**config.mk**
```make
export PLATFORM = asap7
export DESIGN_NAME = bus_mmio_flat
export DESIGN_NICKNAME = d
export VERILOG_FILES = /design/src/rtl/bmmio_pkg.sv /design/src/rtl/bus_mmio_if.sv /design/src/rtl/bus_mmio.sv /design/src/flat_wrapper.sv
export SDC_FILE = /design/constraint.sdc
export NUM_CORES = 1
export LEC_CHECK = 0
export BUFFER_PORTS_ARGS = -buffer_cell BUFx3_ASAP7_75t_R
export CAP_MARGIN = 20
export CORE_UTILIZATION = 48
export CORNER = TC
export CTS_CLUSTER_SIZE = 14
export DETAILED_ROUTE_END_ITERATION = 8
export GPL_TIMING_DRIVEN = 0
export PLACE_DENSITY = 0.9
export REMOVE_ABC_BUFFERS = 1
export SLEW_MARGIN = 20
export SYNTH_ARGS = -nofsm -noshare
export SYNTH_HDL_FRONTEND = slang
export SYNTH_SLANG_ARGS = --single-unit
```
**constraint.sdc**
```tcl
# times in ps, capacitances in fF
create_clock -name clk_core -period 335 [get_ports clk_core]
set_clock_uncertainty 20 [all_clocks]
set_input_delay 67 -clock clk_core [delete_from_list [all_inputs] [get_ports clk_core]]
set_output_delay 67 -clock clk_core [all_outputs]
set_load 1 [all_outputs]
```
**src/rtl/bmmio_pkg.sv**
```systemverilog
// Shared types and address-field constants for the MMIO bus bridge.
package bmmio_pkg;

    localparam int unsigned NSLOT      = 8;
    localparam int unsigned SLOT_LSB   = 9;
    localparam int unsigned SLOT_MSB   = 11;
    localparam int unsigned OFFSET_LSB = 2;
    localparam int unsigned OFFSET_MSB = 8;
    localparam int unsigned SLOT_W     = SLOT_MSB - SLOT_LSB + 1;
    localparam int unsigned OFFSET_W   = OFFSET_MSB - OFFSET_LSB + 1;
    localparam logic [31:0] MMIO_BASE  = 32'h0200_0000;

    typedef enum logic [2:0] {
        ST_IDLE,
        ST_WDATA,
        ST_WDRAIN,
        ST_ACCESS,
        ST_RESP,
        ST_ERROR
    } state_e;

endpackage

```
**src/rtl/bus_mmio_if.sv**
```systemverilog
// Main-bus side of the MMIO bridge: command, write-data, read-data and error channels.
interface bus_mmio_if;

    logic        bmain_cvalid_bmmio;
    logic        bmmio_cready;
    logic        bmain_cmd;
    logic [27:2] bmain_addr;
    logic        bmain_wvalid_bmmio;
    logic        bmmio_wready;
    logic        bmain_wlast;
    logic [31:0] bmain_wdata;
    logic [3:0]  bmain_wmask;
    logic        bmmio_rvalid;
    logic        bmain_rready_bmmio;
    logic [31:0] bmmio_rdata;
    logic        bmmio_error;
    logic        bmain_eack_bmmio;

    modport master (
        output bmain_cvalid_bmmio, bmain_cmd, bmain_addr,
               bmain_wvalid_bmmio, bmain_wlast, bmain_wdata, bmain_wmask,
               bmain_rready_bmmio, bmain_eack_bmmio,
        input  bmmio_cready, bmmio_wready, bmmio_rvalid, bmmio_rdata, bmmio_error
    );

    modport slave (
        input  bmain_cvalid_bmmio, bmain_cmd, bmain_addr,
               bmain_wvalid_bmmio, bmain_wlast, bmain_wdata, bmain_wmask,
               bmain_rready_bmmio, bmain_eack_bmmio,
        output bmmio_cready, bmmio_wready, bmmio_rvalid, bmmio_rdata, bmmio_error
    );

endinterface

```
**src/rtl/bus_mmio.sv**
```systemverilog
// Single-beat MMIO bridge: decodes the 4 KiB window into 8 peripheral slots over sel/ack,
// with bus errors for unpopulated slots, peripheral timeout and multi-beat writes.
module bus_mmio
    import bmmio_pkg::*;
#(
    parameter logic [NSLOT-1:0] SLOT_MASK = 8'hff,
    parameter int unsigned      TIMEOUT   = 255
) (
    input  logic                         clk_core,
    input  logic                         reset,
    bus_mmio_if.slave                    bus,
    output logic [NSLOT-1:0]             bmmio_psel,
    output logic                         bmmio_pwe,
    output logic [OFFSET_MSB:OFFSET_LSB] bmmio_paddr,
    output logic [31:0]                  bmmio_pwdata,
    output logic [3:0]                   bmmio_pwmask,
    input  logic [NSLOT-1:0]             periph_ack,
    input  logic [32*NSLOT-1:0]          periph_rdata
);

    localparam int unsigned CNT_W = (TIMEOUT == 0) ? 1 : $clog2(TIMEOUT + 1);

    state_e              state_q, state_d;
    logic [CNT_W-1:0]    cnt_q, cnt_d;
    logic                cready_q, cready_d;
    logic                wready_q, wready_d;
    logic                rvalid_q, rvalid_d;
    logic                error_q, error_d;
    logic [NSLOT-1:0]    psel_q, psel_d;
    logic                pwe_q, pwe_d;
    logic                cmd_q, cmd_d;
    logic [SLOT_W-1:0]   slot_q, slot_d;
    logic [OFFSET_W-1:0] off_q, off_d;
    logic [31:0]         wdata_q, wdata_d;
    logic [3:0]          wmask_q, wmask_d;
    logic [31:0]         rdata_q, rdata_d;

    logic                cmd_beat_c, w_beat_c, ack_hit_c, tmo_hit_c;
    logic [SLOT_W-1:0]   in_slot_c;
    logic                unused_addr_c;

    assign cmd_beat_c    = bus.bmain_cvalid_bmmio & cready_q;
    assign w_beat_c      = bus.bmain_wvalid_bmmio & wready_q;
    assign in_slot_c     = bus.bmain_addr[SLOT_MSB:SLOT_LSB];
    assign ack_hit_c     = periph_ack[slot_q];
    assign tmo_hit_c     = (TIMEOUT != 0) && (cnt_q == CNT_W'(TIMEOUT - 1));
    assign unused_addr_c = ^bus.bmain_addr[27:12];

    // Next state, latched transaction fields and next registered outputs.
    always_comb begin
        state_d = state_q;
        cnt_d   = cnt_q;
        cmd_d   = cmd_q;
        slot_d  = slot_q;
        off_d   = off_q;
        wdata_d = wdata_q;
        wmask_d = wmask_q;
        rdata_d = rdata_q;

        unique case (state_q)
            ST_IDLE: begin
                if (cmd_beat_c) begin
                    cmd_d  = bus.bmain_cmd;
                    slot_d = in_slot_c;
                    off_d  = bus.bmain_addr[OFFSET_MSB:OFFSET_LSB];
                    if (!bus.bmain_cmd)          state_d = ST_WDATA;
                    else if (SLOT_MASK[in_slot_c]) state_d = ST_ACCESS;
                    else                         state_d = ST_ERROR;
                end
            end
            ST_WDATA: begin
                if (w_beat_c) begin
                    wdata_d = bus.bmain_wdata;
                    wmask_d = bus.bmain_wmask;
                    if (!bus.bmain_wlast)            state_d = ST_WDRAIN;
                    else if (!SLOT_MASK[slot_q])     state_d = ST_ERROR;
                    else if (bus.bmain_wmask == 4'h0) state_d = ST_IDLE;
                    else                             state_d = ST_ACCESS;
                end
            end
            ST_WDRAIN: begin
                if (w_beat_c && bus.bmain_wlast) state_d = ST_ERROR;
            end
            ST_ACCESS: begin
                cnt_d = (cnt_q == '1) ? cnt_q : cnt_q + CNT_W'(1);
                // An ack in the timeout cycle still completes the access.
                if (ack_hit_c) begin
                    if (cmd_q) begin
                        rdata_d = periph_rdata[{slot_q, 5'd0} +: 32];
                        state_d = ST_RESP;
                    end else begin
                        state_d = ST_IDLE;
                    end
                end else if (tmo_hit_c) begin
                    state_d = ST_ERROR;
                end
            end
            ST_RESP: begin
                if (bus.bmain_rready_bmmio) state_d = ST_IDLE;
            end
            ST_ERROR: begin
                if (bus.bmain_eack_bmmio) state_d = ST_IDLE;
            end
            default: state_d = ST_IDLE;
        endcase

        if (state_d == ST_ACCESS && state_q != ST_ACCESS) cnt_d = '0;

        cready_d = (state_d == ST_IDLE);
        wready_d = (state_d == ST_WDATA) || (state_d == ST_WDRAIN);
        rvalid_d = (state_d == ST_RESP);
        error_d  = (state_d == ST_ERROR);
        psel_d   = (state_d == ST_ACCESS) ? (NSLOT'(1) << slot_d) : '0;
        pwe_d    = (state_d == ST_ACCESS) && !cmd_d;
    end

    // Control state and handshake outputs.
    always_ff @(posedge clk_core) begin
        if (reset) begin
            state_q  <= ST_IDLE;
            cnt_q    <= '0;
            cready_q <= 1'b1;
            wready_q <= 1'b0;
            rvalid_q <= 1'b0;
            error_q  <= 1'b0;
            psel_q   <= '0;
            pwe_q    <= 1'b0;
        end else begin
            state_q  <= state_d;
            cnt_q    <= cnt_d;
            cready_q <= cready_d;
            wready_q <= wready_d;
            rvalid_q <= rvalid_d;
            error_q  <= error_d;
            psel_q   <= psel_d;
            pwe_q    <= pwe_d;
        end
    end

    // Transaction data registers carry no reset.
    always_ff @(posedge clk_core) begin
        cmd_q   <= cmd_d;
        slot_q  <= slot_d;
        off_q   <= off_d;
        wdata_q <= wdata_d;
        wmask_q <= wmask_d;
        rdata_q <= rdata_d;
    end

    assign bus.bmmio_cready = cready_q;
    assign bus.bmmio_wready = wready_q;
    assign bus.bmmio_rvalid = rvalid_q;
    assign bus.bmmio_rdata  = rdata_q;
    assign bus.bmmio_error  = error_q;
    assign bmmio_psel       = psel_q;
    assign bmmio_pwe        = pwe_q;
    assign bmmio_paddr      = off_q;
    assign bmmio_pwdata     = wdata_q;
    assign bmmio_pwmask     = wmask_q;

endmodule

```
**src/flat_wrapper.sv**
```systemverilog
// flat-port wrapper written by rule: the top's interface ports become plain ports
module bus_mmio_flat import bmmio_pkg::*;
#(
    parameter logic [NSLOT-1:0] SLOT_MASK = 8'hff,
    parameter int unsigned      TIMEOUT   = 255
)
  (clk_core, reset, bmmio_psel, bmmio_pwe, bmmio_paddr, bmmio_pwdata, bmmio_pwmask, periph_ack, periph_rdata, bus_bmain_cvalid_bmmio, bus_bmain_cmd, bus_bmain_addr, bus_bmain_wvalid_bmmio, bus_bmain_wlast, bus_bmain_wdata, bus_bmain_wmask, bus_bmain_rready_bmmio, bus_bmain_eack_bmmio, bus_bmmio_cready, bus_bmmio_wready, bus_bmmio_rvalid, bus_bmmio_rdata, bus_bmmio_error);
  bus_mmio_if bus_i ();
  input  logic clk_core;
  input  logic reset;
  output logic [NSLOT-1:0] bmmio_psel;
  output logic bmmio_pwe;
  output logic [OFFSET_MSB:OFFSET_LSB] bmmio_paddr;
  output logic [31:0] bmmio_pwdata;
  output logic [3:0] bmmio_pwmask;
  input  logic [NSLOT-1:0] periph_ack;
  input  logic [32*NSLOT-1:0] periph_rdata;
  input wire logic [$bits(bus_i.bmain_cvalid_bmmio)-1:0] bus_bmain_cvalid_bmmio;
  input wire logic [$bits(bus_i.bmain_cmd)-1:0] bus_bmain_cmd;
  input wire logic [$bits(bus_i.bmain_addr)-1:0] bus_bmain_addr;
  input wire logic [$bits(bus_i.bmain_wvalid_bmmio)-1:0] bus_bmain_wvalid_bmmio;
  input wire logic [$bits(bus_i.bmain_wlast)-1:0] bus_bmain_wlast;
  input wire logic [$bits(bus_i.bmain_wdata)-1:0] bus_bmain_wdata;
  input wire logic [$bits(bus_i.bmain_wmask)-1:0] bus_bmain_wmask;
  input wire logic [$bits(bus_i.bmain_rready_bmmio)-1:0] bus_bmain_rready_bmmio;
  input wire logic [$bits(bus_i.bmain_eack_bmmio)-1:0] bus_bmain_eack_bmmio;
  output wire logic [$bits(bus_i.bmmio_cready)-1:0] bus_bmmio_cready;
  output wire logic [$bits(bus_i.bmmio_wready)-1:0] bus_bmmio_wready;
  output wire logic [$bits(bus_i.bmmio_rvalid)-1:0] bus_bmmio_rvalid;
  output wire logic [$bits(bus_i.bmmio_rdata)-1:0] bus_bmmio_rdata;
  output wire logic [$bits(bus_i.bmmio_error)-1:0] bus_bmmio_error;
  assign bus_i.bmain_cvalid_bmmio = bus_bmain_cvalid_bmmio;
  assign bus_i.bmain_cmd = bus_bmain_cmd;
  assign bus_i.bmain_addr = bus_bmain_addr;
  assign bus_i.bmain_wvalid_bmmio = bus_bmain_wvalid_bmmio;
  assign bus_i.bmain_wlast = bus_bmain_wlast;
  assign bus_i.bmain_wdata = bus_bmain_wdata;
  assign bus_i.bmain_wmask = bus_bmain_wmask;
  assign bus_i.bmain_rready_bmmio = bus_bmain_rready_bmmio;
  assign bus_i.bmain_eack_bmmio = bus_bmain_eack_bmmio;
  assign bus_bmmio_cready = bus_i.bmmio_cready;
  assign bus_bmmio_wready = bus_i.bmmio_wready;
  assign bus_bmmio_rvalid = bus_i.bmmio_rvalid;
  assign bus_bmmio_rdata = bus_i.bmmio_rdata;
  assign bus_bmmio_error = bus_i.bmmio_error;
  bus_mmio #(.SLOT_MASK(SLOT_MASK), .TIMEOUT(TIMEOUT)) u_core (.clk_core(clk_core), .reset(reset), .bus(bus_i), .bmmio_psel(bmmio_psel), .bmmio_pwe(bmmio_pwe), .bmmio_paddr(bmmio_paddr), .bmmio_pwdata(bmmio_pwdata), .bmmio_pwmask(bmmio_pwmask), .periph_ack(periph_ack), .periph_rdata(periph_rdata));
endmodule
```
==> metrics.cfg, run 1 <==
[die]
num_rows=53
io_pins=422
dieWidth_um=16.55
core_um2=207.1
die_area_um2=273.8
start_util_pct=49.04
die_y_um=16.55

[status]
violations=setup timing
outcome=finished with violations

[final_layout]
diodes=0
final_nets=1770
n_fill_cell=900
final_util_pct=73.89
drive_above_1_share_pct=49.55
ff_latch_area_um2=30.11
instances_no_fill=1547
synthToLayoutAreaGrowth_pct=50.68
multiInputGateArea_um2=57.39

[timing]
hold_violations=0
period_share_pct=104.2
fmax_mhz=2866
finalCriticalPeriod_ps=348.9
whs_ps=2.461
setup_ws_ps=-13.92
drv_slew=0
worstMarginPinSlew_ps=110.2
rsz0062_at_grt=yes
fin_setup_tns_ps=-100.5
relSlewSlack_pct=65.57
setup_viol=24

[detailed_routing]
drtIter0Drc=205
drt_pass1_iterations=4
viasPerCell=6.754
drc=0
wire_per_inst_um=2.219
vias=10450
drt-total-wl_mm=3.433
postRouteAntennaNets=0

[setup_path]
critPathArrivalTime_ps=385
startpoint_type=flip-flop
critPathLaunch=u_core.slot_q[1]$_DFF_P_
cp-end-kind=flip-flop
required_ps=371
r2r_start=u_core.slot_q[1]$_DFF_P_
cp_max_fo=7
crit_type=reg2reg

[grt]
grt_pass1_vias=9825
grt_max_degree=47
grt_usage_pct=13.82
grt_overflow_total=0
grt_pass1_wl_mm=4.881

[clock_network]
cts_sinks=103
clockBufferDepth=2
cts_buffers=9
clk_pin_slew_ps=38
ctsHtreeMaxLevel=3
cts_tree=built
clock-root-buffer=BUFx4
clk_latency_ps=70

[placed_design]
port_buffers=405
dp.cells=1439
dp_hpwl_mm=2.432
gp_congestion=0.6005

[synthesis]
synth_top_area_cell=DFFHQNx1
ys.warnings.count=1
avgSynthCellArea_um2=0.1043
synth.cell_area_um2=101.6
synth.area.top_cells=DFFHQNx1 (30%), OA211x2 (15%), NAND2x1 (12%), INVx1 (9.8%), OR3x1 (6.2%)
synth_top_area_share_pct=29.57
synth_seq_cells=103
netlist_instances=974
ys_seq_area_share_pct=29.57
synth_cell_types=32

[pwr]
leakage_nw=149.5
ir_drop_mv=5.947
total_power_mw=2.649
p_per_area_nw_per_um2=17310

[flow_run]
drv_cap=0

[hold_path]
hold_path_class=in2reg
hold_path_startpoint=bus_bmain_addr[9]

## sequential cells by signal (all words and copies together), names as in the netlist, 3 cells and up
register,flops
u_core.bmmio_paddr,7
u_core.bmmio_pwmask,4
u_core.state_q,3
u_core.bmmio_psel,8
u_core.bus.bmmio_rdata,32
u_core.cnt_q,8
u_core.slot_q,3
u_core.bmmio_pwdata,32
## cells by family (layout without fill, tap and decap cells)
group | count (synthesis) | in the layout | synth area share (%)
buffers and inverters | 298 | 763 | 14.96
DFF | 103 | 103 | 29.57
AOI/OAI and AO/OA | 230 | 230 | 25.25
and+or+nand+nor | 341 | 343 | 29.89
xor gates and xnor gates | 2 | 2 | 0.3302
## cell usage in the layout (no fill, tap or decap), types with 3 or more instances in the layout
cell,instances
AO21x1,53
BUFx3,437
NAND2x1,141
AND2x4,7
AND4x1,5
DFFHQNx1,100
OA21x2,4
AND3x2,8
AND2x2,6
BUFx8,6
BUFx6f,18
BUFx2,38
AND3x1,46
OR3x1,71
INVx6,3
BUFx4,9
AOI21x1,34
OA211x2,129
OR2x2,6
BUFx12f,8
OR5x1,3
NOR2x1,42
OAI21x1,3
BUFx16f,9
INVx1,225
## synth_stat cells (all sizes together)
| master | instances |
|---|---|
| AND2 | 13 |
| AND3 | 54 |
| AND4 | 6 |
| AND5 | 1 |
| AO21 | 53 |
| AO211 | 2 |
| AO22 | 1 |
| AO221 | 1 |
| AOI21 | 34 |
| AOI211 | 1 |
| BUF | 68 |
| DFFHQN | 103 |
| INV | 230 |
| NAND2 | 141 |
| NAND3 | 1 |
| NOR2 | 42 |
| OA21 | 4 |
| OA211 | 129 |
| OA22 | 2 |
| OAI21 | 3 |
| OR2 | 6 |
| OR3 | 72 |
| OR4 | 2 |
| OR5 | 3 |
| XNOR2 | 1 |
| XOR2 | 1 |
## stage by stage
step,setup slack [ps],area (µm²)
floorplan,-917.0,96.48
global placement,-1139,135.0
detailed placement,-152.5,140.2
CTS,-6.908,149.1
global route,-18.87,153.0
finish,-13.92,153.0
## layer usage
layer  wire (µm)  part of all wire, %  track usage [%]
M2          1008                   29            26.46
M3          1531                   45            26.03
M4           639                   19            9.637
M5           252                  7.3            6.117
M6             0                    0                0
M7             0                    0                0
## where the power goes
part	leakage [nW]	switching, mW	internal (mW)
logic	124	0.739	0.981
clock network	2.38	0.152	0.0681
registers	23.4	0.0996	0.609
total	149	0.991	1.66
## area by class of cell
class,count,area share [%]
Inverter,230,6.679
Clock buffer,9,0.6002
Timing Repair Buffer,517,32.53
Multi-Input combinational cell,575,37.50
Sequential cell,103,19.67
Clock inverter,7,1.000
Tap cell,106,2.020
## worst paths after layout
kind	cells past startpoint	to	slack [ps]
setup / recovery	8	u_core.bus.bmmio_rvalid$_SDFF_PP0_	-14
hold / removal	3	u_core.bmmio_psel[1]$_SDFF_PP0_	2
setup reg to reg	8	u_core.bus.bmmio_rvalid$_SDFF_PP0_	-14
hold reg to reg	1	u_core.bus.bmmio_rdata[4]$_DFFE_PP_	31
## timing repair
| item | CTS | global route |
|---|---|---|
| resized for setup | 20 | 21 |
| pin swaps | 12 | 12 |
| endpoints found under the hold margin | 38 | 0 |
| hold buffers | 38 | 0 |
| gates cloned | 6 | 7 |
| setup endpoints to repair | 61 | 52 |
| setup buffers | 22 | 22 |
## worst max-delay path: stages, from the launching register on
cell and delay (ps):
DFFHQNx3 89, BUFx16f 32, AND2x4 18, AO21x1 22, OA22x2 33, AOI21x1 28
AO211x2 45, AND2x4 22, AND3x1 25
Power figures use the tool's default switching activity.
==> inputs of run 2 (changes only) <==
- CORE_ASPECT_RATIO: unset -> 1.1
- CTS_BUF_LIST: unset -> BUFx16f_ASAP7_75t_R
==> run 2 against run 1 <==
  * The run still ends with setup timing unresolved
  * First-iteration DRC count decreased by 16%
  * Combinational power shrank 5%
  * Global-route usage is 0.14 points lower
  * Largest power group unchanged
  * Die area is essentially flat
  * Total power rose by 3.1%
  * Critical path depth rose by 1
  * Sequential share of layout area rose by 0.43 points
  * Non-clock buffer count shrank 48
  * Largest cell class unchanged
  * Worst hold slack improved by 10 ps
  * Maximum frequency increased by 1.4%
  * Utilization fell by 2.2 points
==> metrics.cfg, run 2 (synthesized netlist as in run 1, its figures left out) <==
[clock_network]
cts_buffers=9
ctsHtreeMaxLevel=3
clock-root-buffer=BUFx16f
clk_pin_slew_ps=15
cts_tree=built
clk_latency_ps=50
clockBufferDepth=2
cts_sinks=103

[final_layout]
drive_above_1_share_pct=47.70
final_common_cell=BUFx3
final_util_pct=71.68
layout_common_cells=BUFx3 (435), INVx1 (226), NAND2x1 (141)
n_fill_cell=996
synthToLayoutAreaGrowth_pct=47.52
diodes=0
final_nets=1721

[pwr]
p_per_area_nw_per_um2=18220
leakage_nw=145.7
switching_share_pct=35.79
p_int_mw=1.753
power_frac_comb_pct=60.2
ir_drop_mv=5.593
p_seq_share_pct=26.2
clockPowerShare_pct=13.6
p_sw_mw=0.9772

[detailed_routing]
wire_per_inst_um=2.126
drtIter0Drc=172
vias=9936
drc=0
viasPerCell=6.606
drt-total-wl_mm=3.197
drt_pass1_iterations=6
postRouteAntennaNets=0

[grt]
grt_pass1_vias=9561
grt_pass1_wl_mm=4.748
grt_usage_pct=13.68
grt_max_degree=42
grt_overflow_total=0

[setup_path]
cp-end-kind=flip-flop
critPathCapture=u_core.bus.bmmio_wready$_SDFF_PP0_
crit_type=reg2reg
r2r_start=u_core.slot_q[1]$_DFF_P_
ff2ff_path_depth=9
critPathArrivalTime_ps=359
required_ps=350
startpoint_type=flip-flop
cp_slowest_cell=DFFHQNx3
critPathLaunch=u_core.slot_q[1]$_DFF_P_
path_cells=BUFx6f > AND2x4 > AO21x1 > OA22x2 > AOI21x1 > NOR2x1 > BUFx3 > OR3x1 > AOI211x1
cp_max_fo=6
max_stage_delay_ps=82
rr_endpoint=u_core.bus.bmmio_wready$_SDFF_PP0_
r2r_slack_ps=-9

[timing]
setup_ws_ps=-8.980
whs_ps=12.91
drv_slew=0
worstMarginPinSlew_ps=106.3
finalCriticalPeriod_ps=344.0
fmax_mhz=2907
period_share_pct=102.7
hold_violations=0
rsz0062_at_grt=yes
relSlewSlack_pct=66.77
setup_viol=23

[hold_path]
hold_path_class=in2reg

[status]
outcome=finished with violations
violations=setup timing

[die]
dieWidth_um=15.87
core_um2=209.0
start_util_pct=48.59
die_y_um=17.26
die_area_um2=273.8
num_rows=56
io_pins=422

[placed_design]
port_buffers=405
gp_congestion=0.5830
dp_hpwl_mm=2.422

[flow_run]
drv_cap=0

## run 2: changes by cell type in the layout (fill, tap and decap cells not counted), sizes merged
cell,previous run,this run
AND3,56,55
CKINVDC,3,2
INV,234,235
BUF,526,478
## run 2: layout make-up
type,instances,area [µm²],share of cell area (%)
clock inverter,7,1.254,0.8369
timing repair buffer,469,44.96,30.01
clock buffer,9,2.887,1.927
sequential,103,30.12,20.11
multi-input combinational,574,57.15,38.15
tap,112,3.266,2.180
inverter,230,10.18,6.793
## run 2: routing by layer
metal | track usage [%] | routed length [µm] | up-vias
M7 | 0 | 0 | -
M6 | 0 | 0 | 0
M5 | 6.546 | 239 | 2
M4 | 9.793 | 657 | 188
M3 | 25.59 | 1412 | 892
M2 | 25.93 | 887 | 4880
M1 | - | - | 3974
## run 2: critical path: cells and delay by family (launching register included)
| kind | cells | cell delay [ps] |
|---|---|---|
| AOI/OAI and AO/OA | 4 | 104 |
| DFF | 1 | 82 |
| and+or+nand+nor | 3 | 68 |
| buffers and inverters | 2 | 52 |
## run 2: metrics by stage
step	cells	TNS, ps	power [mW]	area, µm²	setup slack (ps)
final	1504	-101.4	2.730	149.8	-8.980
after global routing	1504	-96.20	2.816	149.8	-11.60
after CTS	1484	-4.117	2.681	147.7	-3.323
after detailed placement	1444	-5000	2.222	140.1	-152.7
after global placement	1423	-65322	2.008	135.2	-1108
after floorplan	906	-53758	1.621	96.48	-917.0
## run 2: worst min path at each step
stage	from	slack (ps)	cells past startpoint	to
floorplan	u_core.cnt_q[7]$_SDFFE_PP0P_	31	1	u_core.cnt_q[7]$_SDFFE_PP0P_
global placement	u_core.bus.bmmio_rdata[8]$_DFFE_PP_	33	1	u_core.bus.bmmio_rdata[8]$_DFFE_PP_
detailed placement	u_core.bus.bmmio_rdata[16]$_DFFE_PP_	33	1	u_core.bus.bmmio_rdata[16]$_DFFE_PP_
CTS	reset	11	2	u_core.bus.bmmio_wready$_SDFF_PP0_
global route	reset	12	2	u_core.bus.bmmio_wready$_SDFF_PP0_
finish	reset	13	2	u_core.bus.bmmio_wready$_SDFF_PP0_
## run 2: repair_timing
| action | in CTS | in global routing |
|---|---|---|
| pin swaps | 11 | 9 |
| setup buffers | 19 | 20 |
| cloned | 6 | 1 |
| gates resized for setup | 14 | 7 |
| endpoints found under the hold margin | 0 | 0 |
| endpoints found under the setup margin | 64 | 41 |
| hold buffers | 0 | 0 |
## run 2: power groups by stage
stage	clock, mW	sequential, mW	combinational [mW]
final	0.371	0.714	1.64
after global routing	0.382	0.723	1.71
after CTS	0.372	0.715	1.59
after detailed placement	0	0.759	1.46
after global placement	0	0.849	1.16
after floorplan	0	0.834	0.787
==> inputs of run 3 (changes only) <==
- CORE_UTILIZATION: 48 -> 45
- PLACE_DENSITY: 0.9 -> 0.86
==> run 3 against run 2 <==
  * The flow still finishes with violations (setup timing)
  * Via count decreased by 2.9%
  * Final cell count down 1.7%
  * Count of clock-buffer cells in the layout unchanged
  * Sequential share of layout area grew 0.42 points
  * Critical path depth down 1
  * Utilization shrank 6.0 points
  * Die area up 5.8%
  * Combinational power fell by 5%
  * Non-clock buffer count is 29 lower
  * Worst hold slack improved by 1.2 ps
  * Sequential power about the same
  * Largest cell class unchanged
==> metrics.cfg, run 3 (synthesized netlist as in run 1, its figures left out) <==
[placed_design]
dp.cells=1446
dp_hpwl_mm=2.455
gp_congestion=0.6004
placed_cell_area_um2=139.7
port_buffers=405

[detailed_routing]
drt_pass1_iterations=4
drt-total-wl_mm=3.137
wl_m3_mm=1.326
vias=9652
drc=0
wire_per_inst_um=2.121
drtIter0Drc=139
postRouteAntennaNets=0
m2Wirelength_um=938
wl_m4_um=644
viasPerCell=6.526

[hold_path]
hold_path_class=in2reg

[setup_path]
cp_max_fo=6
critPathArrivalTime_ps=367
path_cells=BUFx16f > AND2x4 > AO21x1 > OA22x2 > AOI21x1 > NOR2x1 > OA21x2 > OA211x2
startpoint_type=flip-flop
required_ps=357
max_stage_delay_ps=77
cp_slowest_cell=DFFHQNx3
cp-end-kind=flip-flop
crit_type=reg2reg

[pwr]
leakage_nw=139.9
p_per_area_nw_per_um2=17820
ir_drop_mv=6.215

[timing]
whs_ps=14.14
rsz0062_at_grt=yes
setup_viol=26
worstMarginPinSlew_ps=108.2
period_share_pct=103.0
fin_setup_tns_ps=-88.38
setup_ws_ps=-10.19
finalCriticalPeriod_ps=345.2
fmax_mhz=2897
drv_slew=0
relSlewSlack_pct=66.18
hold_violations=0

[die]
die_area_um2=289.8
core_um2=223.2
dieWidth_um=16.32
start_util_pct=45.49
die_y_um=17.76
num_rows=58
io_pins=422

[flow_run]
drv_cap=0

[clock_network]
cts_tree=built
cts_buffers=9
clockBufferDepth=2
cts_hold_buffers=0
cts_sinks=103
clock-root-buffer=BUFx16f
clk_pin_slew_ps=15
ctsHtreeMaxLevel=3
clk_latency_ps=49

[final_layout]
final_util_pct=65.70
synthToLayoutAreaGrowth_pct=44.42
final_area_um2=146.7
final_common_cell=BUFx3
drive_above_1_share_pct=46.52
diodes=0
final_nets=1692
n_fill_cell=1145
instances_no_fill=1479
layout_common_cells=BUFx3 (417), INVx1 (227), NAND2x1 (140)

[grt]
grt_pass1_vias=9212
grt_overflow_total=0
grt_pass1_wl_mm=4.660
grt_max_degree=112
grt_usage_pct=12.70

[status]
outcome=finished with violations
violations=setup timing

## run 3: cell types whose count changed in the layout (fill, tap and decap cells not counted), sizes merged
| cell | previous run | this run |
|---|---|---|
| CKINVDC | 2 | 3 |
| INV | 235 | 234 |
| BUF | 478 | 449 |
## run 3: worst max-delay path, delay by kind of cell, from the launching register on
kind / cells / cell delay (ps)
AOI/OAI and AO/OA: 5 / 165
buffers and inverters: 1 / 29
DFF: 1 / 77
and+or+nand+nor: 2 / 41
## run 3: routing by layer
layer,part of all wire [%],GRT usage (%)
M6,0,0
M2,30,24.03
M7,0,0
M5,7.3,5.812
M3,42,22.95
M4,21,10.47
## run 3: timing repair
item                                    in CTS  in global routing
cloned                                       2                  2
pin swaps                                   16                 13
setup buffers                               13                  2
endpoints found under the setup margin      58                 47
resized for setup                           17                  7
## run 3: through the flow
stage | setup slack [ps] | total power, mW
2_1_floorplan | -917.0 | 1.621
3_3_place_gp | -1120 | 2.012
3_5_place_dp | -208.8 | 2.204
4_1_cts | -1.790 | 2.591
5_1_grt | -15.11 | 2.704
6_report | -10.19 | 2.614
## run 3: final timing paths
kind,slack (ps),endpoint,depth (start not counted),startpoint
setup / recovery,-10,u_core.cnt_q[0]$_SDFFE_PP0P_,8,u_core.slot_q[1]$_DFF_P_
hold reg to reg,33,u_core.bus.bmmio_rdata[8]$_DFFE_PP_,1,u_core.bus.bmmio_rdata[8]$_DFFE_PP_
setup reg to reg,-10,u_core.cnt_q[0]$_SDFFE_PP0P_,8,u_core.slot_q[1]$_DFF_P_
hold / removal,14,u_core.bus.bmmio_wready$_SDFF_PP0_,2,reset
## run 3: layout make-up
cell class                      instances  area (µm²)  share of cell area [%]
Clock inverter                          7       1.283                  0.8748
Sequential cell                       103       30.11                   20.53
Inverter                              230       10.24                   6.978
Tap cell                              116       3.383                   2.306
Clock buffer                            9       2.887                   1.968
Multi-Input combinational cell        574       57.23                   39.02
Timing Repair Buffer                  440       41.55                   28.33
## run 3: power breakdown
group	switching, mW	internal (mW)
clock	0.158	0.196
sequential	0.0959	0.616
combinational	0.683	0.865
total	0.937	1.68
